**config.mk**
```make
export PLATFORM = ihp-sg13g2
export DESIGN_NAME = mul_result_unloader
export DESIGN_NICKNAME = d
export VERILOG_FILES = /design/src/rtl/mul_result_unloader.sv
export SDC_FILE = /design/constraint.sdc
export NUM_CORES = 1
export LEC_CHECK = 0
export ABC_AREA = 1
export BUFFER_PORTS_ARGS = -buffer_cell sg13g2_buf_2
export CAP_MARGIN = 20
export CORE_ASPECT_RATIO = 1.4
export CORE_MARGIN = 20
export CORE_UTILIZATION = 35
export CTS_BUF_LIST = sg13g2_buf_16
export DETAILED_ROUTE_END_ITERATION = 16
export SYNTH_ARGS = -nofsm -noshare
export SYNTH_HDL_FRONTEND = slang
export SYNTH_SLANG_ARGS = --single-unit
```
**constraint.sdc**
```tcl
create_clock -name clk -period 3.1 [get_ports clk]
set_clock_uncertainty 0.15 [all_clocks]
set_input_delay 0.155 -clock clk [delete_from_list [all_inputs] [get_ports clk]]
set_output_delay 0.155 -clock clk [all_outputs]
set_load 0.005 [all_outputs]
```
**src/rtl/mul_result_unloader.sv**
```systemverilog
// ============================================================================
// Module   : mul_result_unloader
// Captures the compressor result columns and returns them LSB-first over a
// 1-bit valid/ready link, folding each accepted word into a 16-bit MISR.
// Revision : 1.0
// ============================================================================
`default_nettype none

module mul_result_unloader #(
    parameter int WIDTH = 45,
    parameter int SIG_W = 16
) (
    input  logic             clk,
    input  logic             rst,
    input  logic             capture,
    input  logic [WIDTH-1:0] dst,
    input  logic             ser_ready,
    input  logic             clear_ovr,
    output logic             ser_out,
    output logic             ser_valid,
    output logic             ser_last,
    output logic             busy,
    output logic             overrun,
    output logic [15:0]      frames,
    output logic [SIG_W-1:0] sig
);

    localparam int c_IDX_W  = $clog2(WIDTH);
    localparam int c_NCHUNK = (WIDTH + SIG_W - 1) / SIG_W;
    localparam logic [c_IDX_W-1:0] c_LAST_IDX = c_IDX_W'(WIDTH - 1);
    localparam logic [c_IDX_W-1:0] c_IDX_ONE  = c_IDX_W'(1);

    typedef enum logic [0:0] {
        ST_IDLE  = 1'b0,
        ST_SHIFT = 1'b1
    } state_t;

    state_t             r_state;
    logic [WIDTH-1:0]   r_hold;
    logic [c_IDX_W-1:0] r_idx;
    logic               r_ser_out;
    logic               r_ser_valid;
    logic               r_ser_last;
    logic               r_overrun;
    logic [15:0]        r_frames;
    logic [SIG_W-1:0]   r_sig;

    logic [c_NCHUNK*SIG_W-1:0] w_dst_pad;
    logic [SIG_W-1:0]          w_fold;
    logic                      w_fb;
    logic [SIG_W-1:0]          w_sig_next;
    logic                      w_xfer;
    logic                      w_at_last;
    logic                      w_accept;
    logic                      w_drop;
    logic [c_IDX_W-1:0]        w_idx_inc;

    // Zero-pad the word to whole chunks, then XOR the chunks together.
    always_comb begin
        w_dst_pad            = '0;
        w_dst_pad[WIDTH-1:0] = dst;
        w_fold               = '0;
        for (int k = 0; k < c_NCHUNK; k++) begin
            w_fold = w_fold ^ w_dst_pad[k*SIG_W +: SIG_W];
        end
    end

    assign w_fb       = r_sig[15] ^ r_sig[14] ^ r_sig[12] ^ r_sig[3];
    assign w_sig_next = {r_sig[SIG_W-2:0], w_fb} ^ w_fold;

    assign w_xfer    = (r_state == ST_SHIFT) && ser_ready;
    assign w_at_last = (r_idx == c_LAST_IDX);
    // A new word is only taken when nothing is held, or on the beat that frees the holder.
    assign w_accept  = capture && ((r_state == ST_IDLE) || (w_xfer && w_at_last));
    assign w_drop    = capture && !w_accept;
    assign w_idx_inc = r_idx + c_IDX_ONE;

    always_ff @(posedge clk or posedge rst) begin
        if (rst) begin
            r_state     <= ST_IDLE;
            r_hold      <= '0;
            r_idx       <= '0;
            r_ser_out   <= 1'b0;
            r_ser_valid <= 1'b0;
            r_ser_last  <= 1'b0;
            r_overrun   <= 1'b0;
            r_frames    <= 16'd0;
            r_sig       <= '0;
        end else begin
            if (w_accept) begin
                r_state     <= ST_SHIFT;
                r_hold      <= dst;
                r_idx       <= '0;
                r_ser_out   <= dst[0];
                r_ser_valid <= 1'b1;
                r_ser_last  <= 1'b0;
                r_frames    <= r_frames + 16'd1;
                r_sig       <= w_sig_next;
            end else if (w_xfer) begin
                if (w_at_last) begin
                    r_state     <= ST_IDLE;
                    r_ser_out   <= 1'b0;
                    r_ser_valid <= 1'b0;
                    r_ser_last  <= 1'b0;
                end else begin
                    r_idx      <= w_idx_inc;
                    r_ser_out  <= r_hold[w_idx_inc];
                    r_ser_last <= (w_idx_inc == c_LAST_IDX);
                end
            end

            if (w_drop) begin
                r_overrun <= 1'b1;
            end else if (clear_ovr) begin
                r_overrun <= 1'b0;
            end
        end
    end

    assign ser_out   = r_ser_out;
    assign ser_valid = r_ser_valid;
    assign ser_last  = r_ser_last;
    assign busy      = r_ser_valid;
    assign overrun   = r_overrun;
    assign frames    = r_frames;
    assign sig       = r_sig;

endmodule

`default_nettype wire

```
==> results of run 1 <==
[through the flow]
step / std cells / area (um^2) / total power [W] / worst slack, ns / hold WS, ns
6_report: 601 / 10200 / 0.00387 / 1.12 / 0.0109
5_1_grt: 601 / 10200 / 0.00404 / 0.920 / 0.00185
4_1_cts: 601 / 10200 / 0.00390 / 1.12 / 0.000358
3_5_place_dp: 533 / 8730 / 0.00270 / 1.13 / 0.128
3_3_place_gp: 533 / 8730 / 0.00269 / 1.24 / 0.124
2_1_floorplan: 431 / 7870 / 0.00245 / 1.08 / 0.104
[registers in the layout, indices dropped and copies added, names as in the netlist]
register  count
r_hold       45
frames       16
sig          16
r_idx         6
busy          1
overrun       1
ser_last      1
ser_out       1
[routing by layer]
metal   part of all wire, %  track usage (%)
Metal5                    0                0
Metal3                   41             8.72
Metal4                  2.0                0
Metal2                   57             16.8
[synth_stat cells (all sizes together)]
cell / n
xnor2: 31
inv: 28
buf: 16
mux2: 38
nor2: 36
nand4: 4
xor2: 35
nor2b: 4
nand3: 17
and3: 1
a22oi: 6
nand2: 78
a21o: 1
nor3: 4
nand2b: 2
dfrbpq: 87
o21ai: 29
a21oi: 14
[cells by family after synthesis]
group                     Yosys count  share of synthesized area (%)
AOI/OAI and AO/OA                  50                           6.01
and+or+nand+nor                   146                           14.9
DFF                                87                           54.1
buffers and inverters              44                           4.01
muxes                              38                           8.76
xor gates and xnor gates           66                           12.2
[tightest hold or removal path, delay by kind of cell]
kind          cells  cell delay [ns]
buf+inv           2             0.13
simple gates      1             0.05
[power by group through the flow]
| stage | registers [W] | clock network (W) | logic, W |
|---|---|---|---|
| finish | 0.00202 | 0.00115 | 0.000703 |
| global route | 0.00204 | 0.00121 | 0.000779 |
| CTS | 0.00202 | 0.00117 | 0.000706 |
| detailed placement | 0.00203 | 0 | 0.000670 |
| global placement | 0.00203 | 0 | 0.000660 |
| floorplan | 0.00199 | 0 | 0.000456 |
[layout make-up]
type / count / area [um^2]
flip-flops and latches: 87 / 4260
fillers: 1266 / 11700
inverters: 28 / 158
clock inverters: 9 / 49.0
multi-input cells: 300 / 3290
clock buffers: 17 / 771
repair buffers: 160 / 1700
[worst max path at each step]
stage / startpoint / slack (ns) / to / depth (start not counted)
after global routing: r_idx[1] / 0.92 / r_hold[22] / 8
after floorplan: rst / 1.08 / busy / 1
after CTS: r_idx[1] / 1.12 / r_hold[22] / 8
final: r_idx[1] / 1.12 / r_hold[22] / 8
after detailed placement: r_idx[1] / 1.13 / r_hold[22] / 8
after global placement: r_idx[1] / 1.24 / r_hold[22] / 8
==> results.yml, run 1 <==
outcome:
  run_status: "complete, but fails checks"
  failed_checks: "fanout limit"
route:
  wl_metal3_mm: 6.62
  metal2_wire_length_mm: 9.12
  avgViaCountPerCell: 5.66
  drc_errors: 0
  ant_nets: 0
  route.vias.total: 3404
  finalWirelength_mm: 16.1
  avgRoutedWirePerCell_um: 26.7
  first_pass_iters: 4
  drt-initial-drc-count: 136
  route.metal4.wl_um: 315
clock_tree:
  tritoncts.num_buffers: 17
  clkTransAtPathRegs_ns: 0.02
  clock-sinks: 87
  post-cts-setup-buffer-count: 0
  ctsResizeCount: 0
  worstSkewPairLatency_ns: 0.21
  cts_max_path_buffers: 2
  cts_tree: "done"
  cts.hold.buffers_added: 42
  clockRootBuffer: "buf_16"
  htree_num_levels: 4
floorplan:
  fp-row-count: 46
  start_util_pct: 35.9
  num_io_pins: 87
  coreArea_mm2: 0.0220
  floorplan.die_area_mm2: 0.0363
  floorplan.die.width_um: 167
  die_h_um: 217
  well_tap_count: 0
synthesis:
  syn-instance-count: 431
  synth_sequential_area_ratio_pct: 54.1
  ys_warn_count: 1
  cell_taking_the_most_area_after_synthesis: "dfrbpq_1"
  synth.avg_cell_area_um2: 18.3
  yosysTopAreaCellShare_pct: 54.1
  synthesized_net_count: 481
  synth.area.top_cells: "dfrbpq_1, mux2_1, nand2_1"
  synthDistinctLibCells: 28
  yosys_register_bits: 87
  mappedNetlistArea_mm2: 0.00787
power_and_ir_drop:
  max-vdd-ir-drop_mv: 15.5
  share_of_total_power_consumed_by_net_switching_pct: 21.9
  power.net_switching_w: 0.000847
  power.static_leakage_nw: 808
  pwr-share-seq_pct: 52.1
  clock_power_share_pct: 29.8
  power.density_cell_area_mw_per_mm2: 379
  pwr-share-comb_pct: 18.1
  internal_power_w: 0.00303
worst_setup_path:
  path_common_cell: "buf_1"
  worst_ep_required_time_ns: 3.05
  cp_num_buf_inv: 3
  crit_path_top_delay_cell: "nand2_1"
  rr_endpoint: "r_hold[22]"
  worstRegToRegCells: 8
  start_kind: "register"
  crit_path_cell_chain: "nor2_2, nand4_1, a21oi_2, nand2_1, buf_1, buf_1, buf_1, mux2_1"
  worst_setup_path_end_kind: "register"
  critPathTopFamily: "simple AND/OR/NAND/NOR gates"
  path_class: "register to register"
  regToRegStartpoint: "r_idx[1]"
  arrival_ns: 1.93
  setup.reg_to_reg.worst_slack_ns: 1.12
  worst_path_largest_cell_delay_ns: 0.27
  worstPathMaxFanout: 8
global_route:
  number_of_global_route_vias_before_repair: 3600
  grt.total_usage_pct: 6.15
  antenna_found_initial: 0
  grt_pass1_wl_mm: 24.9
  gr-total-overflow: 0
  grt_max_degree: 17
placed_design:
  portBuffers: 86
  dp.final_hpwl_mm: 12.7
  routabilityCongestion: 0.561
finish:
  finalCoreUtilization_pct: 46.6
  drive_gt1_share_pct: 19.1
  layout-area-overhead-vs-synth_pct: 30.0
  mostFrequentLayoutCells: "dfrbpq_1, buf_2, nand2_1, dlygate4sd3_1, mux2_1"
  most_frequent_standard_cell_in_the_layout_excluding_fill_and_tap_cells: "dfrbpq_1"
  antenna_cells_inserted: 0
  design.final.nets: 644
timing:
  grt_setup_unrepaired: "false"
  setup_viol: 0
  worst_slew_pin_slew_ns: 0.357
  fanout_violations: 1
  layout_min_cycle_time_ns: 1.98
  maxSlewHeadroom_pct: 85.8
  setup_tns_ns: 0
  achievable-frequency_mhz: 505
  number_of_max_slew_violations_in_the_final_report: 0
  crit_share_post_route_pct: 63.8
  report.final.hold_viol_count: 0
min_path:
  min_to: "busy"
  worst_hold_path_type: "primary input to register"
  hold_path.startpoint: "capture"
  hold-path-cell-count: 3
flow_run:
  maxCapViolCount: 0
No activity file was read; power rests on OpenSTA's default activity.
==> run 2: changes to the inputs <==
- clock period: 3.1 -> 1.7 ns (I/O delays scaled with it)
==> run 2 against run 1 <==
Against the previous run: design area is 2.5% higher; power is 83% higher; clock-buffer cell count stayed put; critical endpoint is now r_idx[5]; critical path depth is 3 higher; hold slack better by 0.021 ns; critical path type unchanged; the run still ends with fanout limit unresolved.
==> results.yml, run 2 (synthesized netlist as in run 1, its figures left out) <==
power_and_ir_drop:
  max-vdd-ir-drop_mv: 23.1
  pwr-share-seq_pct: 52.0
  power.static_leakage_nw: 792
  fin_total_pwr_w: 0.00708
  internal_power_w: 0.00554
  clock_power_share_pct: 29.6
  pwr-share-comb_pct: 18.4
  power.net_switching_w: 0.00154
  share_of_total_power_consumed_by_net_switching_pct: 21.8
  power.density_cell_area_mw_per_mm2: 675
clock_tree:
  clock-sinks: 87
  worstSkewPairLatency_ns: 0.22
  cts_tree: "done"
  cts_max_path_buffers: 2
  tritoncts.num_buffers: 17
  htree_num_levels: 4
  clkTransAtPathRegs_ns: 0.03
  clockRootBuffer: "buf_16"
placed_design:
  routabilityCongestion: 0.570
  dp.final_hpwl_mm: 12.7
  portBuffers: 86
  postPlaceCellArea_mm2: 0.00881
  number_of_placed_instances_with_taps_included: 541
finish:
  max_flop_register: "r_hold"
  stdcell_area_mm2: 0.0105
  largest_reg_flops: 45
  drive_gt1_share_pct: 20.5
  antenna_cells_inserted: 0
  most_frequent_standard_cell_in_the_layout_excluding_fill_and_tap_cells: "buf_2"
  design.final.nets: 666
  instances_no_fill: 623
  mostFrequentLayoutCells: "buf_2, dfrbpq_1, nand2_1, dlygate4sd3_1, mux2_1"
  layout-area-overhead-vs-synth_pct: 33.3
worst_setup_path:
  regToRegStartpoint: "r_idx[3]"
  start_kind: "register"
  worst_setup_path_startpoint: "r_idx[3]"
  worst_setup_path_end_kind: "register"
  setup.reg_to_reg.worst_slack_ns: 0.08
  path_class: "register to register"
  rr_endpoint: "r_idx[5]"
  worstRegToRegCells: 11
  worstPathMaxFanout: 6
  worstSetupEndpoint: "r_idx[5]"
  worst_ep_required_time_ns: 1.65
  arrival_ns: 1.57
flow_run:
  maxCapViolCount: 0
global_route:
  grt.total_usage_pct: 6.14
  antenna_found_initial: 0
  number_of_global_route_vias_before_repair: 3681
  gr-total-overflow: 0
  grt_pass1_wl_mm: 25.0
  grt_max_degree: 17
floorplan:
  die_h_um: 217
  well_tap_count: 0
  start_util_pct: 35.9
  num_io_pins: 87
  floorplan.die.width_um: 167
  coreArea_mm2: 0.0220
  fp-row-count: 46
  floorplan.die_area_mm2: 0.0363
timing:
  maxSlewHeadroom_pct: 90.4
  number_of_max_slew_violations_in_the_final_report: 0
  crit_share_post_route_pct: 95.1
  fanout_violations: 1
  setup_viol: 0
  worst_slew_pin_slew_ns: 0.241
  fin_worst_hold_slack_ns: 0.0314
  report.final.hold_viol_count: 0
  grt_setup_unrepaired: "true"
  layout_min_cycle_time_ns: 1.62
  achievable-frequency_mhz: 618
route:
  drt-initial-drc-count: 140
  finalWirelength_mm: 16.2
  avgRoutedWirePerCell_um: 26.0
  route.vias.total: 3504
  drc_errors: 0
  first_pass_iters: 4
  ant_nets: 0
  avgViaCountPerCell: 5.62
outcome:
  run_status: "complete, but fails checks"
  failed_checks: "fanout limit"
min_path:
  worst_hold_path_type: "primary input to asynchronous set/reset pin"
[run 2: cell count changes in the layout (fill, tap and decap cells not counted)]
cell           change
inv_1              -2
dlygate4sd3_1      +7
buf_1              +4
inv_2              +2
buf_4              +2
buf_2              +9
[run 2: worst min path at each step]
stage / start / endpoint / slack [ns] / cells after the start
after global routing: rst / frames[4] / 0.02 / 2
after CTS: rst / frames[5] / 0.01 / 2
after global placement: frames[15] / frames[15] / 0.12 / 1
after detailed placement: frames[15] / frames[15] / 0.13 / 1
after floorplan: dst[0] / r_hold[0] / 0.03 / 2
final: rst / frames[5] / 0.03 / 2
[run 2: area by class of cell]
| type | instances | area [um^2] |
|---|---|---|
| Multi-Input combinational cell | 300 | 3290 |
| Fill cell | 1287 | 11500 |
| Inverter | 28 | 161 |
| Clock buffer | 17 | 771 |
| Sequential cell | 87 | 4260 |
| Timing Repair Buffer | 182 | 1950 |
| Clock inverter | 9 | 49.0 |
[run 2: power groups by stage]
stage,Combinational [W],Clock [W],Sequential (W)
finish,0.00130,0.00210,0.00368
global route,0.00144,0.00219,0.00373
CTS,0.00130,0.00213,0.00369
detailed placement,0.00122,0,0.00371
global placement,0.00120,0,0.00370
floorplan,0.000832,0,0.00362
[run 2: what timing repair did]
| action | in CTS | in global routing |
|---|---|---|
| setup endpoints to repair | 0 | 15 |
| gates resized for setup | 0 | 4 |
| hold endpoints to repair | 50 | 0 |
| setup buffers | 0 | 7 |
| hold buffers | 49 | 0 |
[run 2: worst max-delay path: stages (launching register included)]
cell,delay (ns)
dfrbpq_1,0.21
inv_1,0.06
nor2_1,0.09
nand4_1,0.19
buf_1,0.12
buf_1,0.08
buf_1,0.07
buf_1,0.06
buf_1,0.06
o21ai_1,0.11
buf_2,0.14
mux2_1,0.16
[run 2: per-stage QoR]
step / setup TNS [ns] / utilization [%] / setup slack [ns]
6_report: 0 / 47.8 / 0.0827
5_1_grt: -0.0901 / 47.8 / -0.0299
4_1_cts: 0 / 47.5 / 0.0760
3_5_place_dp: 0 / 40.1 / 0.0854
3_3_place_gp: 0 / 40.1 / 0.138
2_1_floorplan: 0 / - / 0.303
[run 2: routing by layer]
metal	track usage, %	wire, um	vias to the layer above
Metal1	-	-	1851
Metal2	16.5	9290	1591
Metal3	8.80	6540	60
Metal4	0.149	353	2
Metal5	0	7	-
==> run 3: changes to the inputs <==
- clock period: 1.7 -> 1.9 ns (I/O delays scaled with it)
==> run 3 against run 2 <==
Against the previous run: the run still ends with fanout limit unresolved; non-clock buffer count decreased by 6; power decreased by 11%; register-to-register slack improved by 0.10 ns; first-iteration DRC count increased by 88%; via count decreased by 0.37%; clock power decreased by 11%; die area unchanged; global-route usage about the same; combinational power decreased by 12%; utilization decreased by 0.25 points.
==> results.yml, run 3 (synthesized netlist as in run 1, its figures left out) <==
finish:
  mostFrequentLayoutCells: "buf_2, dfrbpq_1, nand2_1, dlygate4sd3_1, mux2_1"
  design.final.nets: 660
  n_fill_cell: 1245
  stdcell_area_mm2: 0.0104
  most_frequent_standard_cell_in_the_layout_excluding_fill_and_tap_cells: "buf_2"
  layout-area-overhead-vs-synth_pct: 32.6
  antenna_cells_inserted: 0
  drive_gt1_share_pct: 19.4
  max_flop_register: "r_hold"
  instances_no_fill: 617
  largest_reg_flops: 45
floorplan:
  well_tap_count: 0
  die_h_um: 217
  start_util_pct: 35.9
  fp-row-count: 46
  coreArea_mm2: 0.0220
  floorplan.die.width_um: 167
  floorplan.die_area_mm2: 0.0363
  num_io_pins: 87
timing:
  fanout_violations: 1
  achievable-frequency_mhz: 583
  number_of_max_slew_violations_in_the_final_report: 0
  setup_ws_ns: 0.184
  setup_tns_ns: 0
  worst_slew_pin_slew_ns: 0.300
  layout_min_cycle_time_ns: 1.72
  grt_setup_unrepaired: "false"
  crit_share_post_route_pct: 90.3
  setup_viol: 0
  report.final.hold_viol_count: 0
  maxSlewHeadroom_pct: 88.0
route:
  drc_errors: 0
  avgRoutedWirePerCell_um: 26.2
  finalWirelength_mm: 16.1
  drt-initial-drc-count: 263
  avgViaCountPerCell: 5.66
  route.vias.total: 3491
  ant_nets: 0
  first_pass_iters: 4
worst_setup_path:
  worst_path_largest_cell_delay_ns: 0.25
  worstRegToRegCells: 8
  crit_path_top_delay_cell: "dfrbpq_1"
  regToRegStartpoint: "r_idx[0]"
  arrival_ns: 1.66
  critPathTopFamily: "simple AND/OR/NAND/NOR gates"
  worstPathMaxFanout: 8
  start_kind: "register"
  setup.reg_to_reg.worst_slack_ns: 0.18
  cp_num_buf_inv: 3
  worst_ep_required_time_ns: 1.85
  path_class: "register to register"
  crit_path_cell_chain: "nor2_2, nand4_1, a21oi_2, nand2_1, buf_4, buf_1, buf_1, mux2_1"
  rr_endpoint: "r_hold[41]"
  worst_setup_path_end_kind: "register"
  path_common_cell: "buf_1"
clock_tree:
  cts_max_path_buffers: 2
  clockRootBuffer: "buf_16"
  worstSkewPairLatency_ns: 0.22
  clkTransAtPathRegs_ns: 0.03
  clock-sinks: 87
  tritoncts.num_buffers: 17
  post-cts-setup-buffer-count: 0
  htree_num_levels: 4
  cts_tree: "done"
min_path:
  min_to: "ser_out"
  hold_path.startpoint: "ser_ready"
  hold-path-cell-count: 5
  worst_hold_path_type: "primary input to register"
placed_design:
  postPlaceCellArea_mm2: 0.00880
  preCtsSetupSlack_ns: 0.181
  number_of_placed_instances_with_taps_included: 541
  dp.final_hpwl_mm: 12.8
  routabilityCongestion: 0.566
  portBuffers: 86
global_route:
  grt_pass1_wl_mm: 25.1
  antenna_found_initial: 0
  number_of_global_route_vias_before_repair: 3657
  grt_max_degree: 17
  gr-total-overflow: 0
  grt.total_usage_pct: 6.16
power_and_ir_drop:
  max-vdd-ir-drop_mv: 11.8
  power.density_cell_area_mw_per_mm2: 606
  power.static_leakage_nw: 802
outcome:
  failed_checks: "fanout limit"
  run_status: "complete, but fails checks"
flow_run:
  maxCapViolCount: 0
-- run 3: changes by cell type in the layout (fill, tap and decap cells not counted) --
cell | previous run | this run
buf_2 | 95 | 89
buf_4 | 2 | 1
dlygate4sd3_1 | 49 | 50
inv_1 | 34 | 35
inv_2 | 2 | 1
-- run 3: through the flow --
stage | hold slack [ns] | power, W | util, %
2_1_floorplan | 0.0444 | 0.00399 | -
3_3_place_gp | 0.122 | 0.00438 | 40.1
3_5_place_dp | 0.122 | 0.00440 | 40.1
4_1_cts | 0.0437 | 0.00635 | 47.5
5_1_grt | 0.0586 | 0.00659 | 47.5
6_report | 0.0744 | 0.00632 | 47.5
-- run 3: how the worst max path moves through the flow --
stage / startpoint / depth (start not counted) / to / slack, ns
global route: r_idx[0] / 8 / r_hold[26] / 0.01
global placement: r_idx[1] / 12 / ser_out / 0.29
finish: r_idx[0] / 8 / r_hold[41] / 0.18
detailed placement: r_idx[0] / 8 / r_hold[2] / 0.18
floorplan: frames[0] / 10 / frames[15] / 0.50
CTS: r_idx[0] / 8 / r_hold[41] / 0.17
-- run 3: timing repair --
action	in CTS	in global routing
hold buffers	50	0
hold endpoints to repair	51	0
resized for setup	0	0
-- run 3: cell type report --
| type | count | area, um^2 | area share (%) |
|---|---|---|---|
| Clock inverter | 9 | 49.0 | 0.469 |
| Sequential cell | 87 | 4260 | 40.8 |
| Multi-Input combinational cell | 300 | 3290 | 31.6 |
| Timing Repair Buffer | 176 | 1900 | 18.2 |
| Inverter | 28 | 160 | 1.53 |
| Clock buffer | 17 | 771 | 7.39 |
-- run 3: where the power goes --
| group | internal (W) | switching (W) | total, W |
|---|---|---|---|
| clock network | 0.00130 | 0.000570 | 0.00187 |
| registers | 0.00307 | 0.000229 | 0.00330 |
| logic | 0.000573 | 0.000570 | 0.00114 |
| total | 0.00495 | 0.00137 | 0.00632 |
-- run 3: per-layer routing --
metal / up-vias / GRT usage, % / routed length, um
Metal1: 1845 / - / -
Metal2: 1585 / 17.0 / 9180
Metal3: 61 / 8.64 / 6520
Metal4: 0 / 0 / 447
Metal5: - / 0 / 0
-- run 3: worst register-to-register path: stages, from the launching register on --
cell	delay, ns
dfrbpq_1	0.25
nor2_2	0.18
nand4_1	0.21
a21oi_2	0.13
nand2_1	0.08
buf_4	0.11
buf_1	0.14
buf_1	0.18
mux2_1	0.16
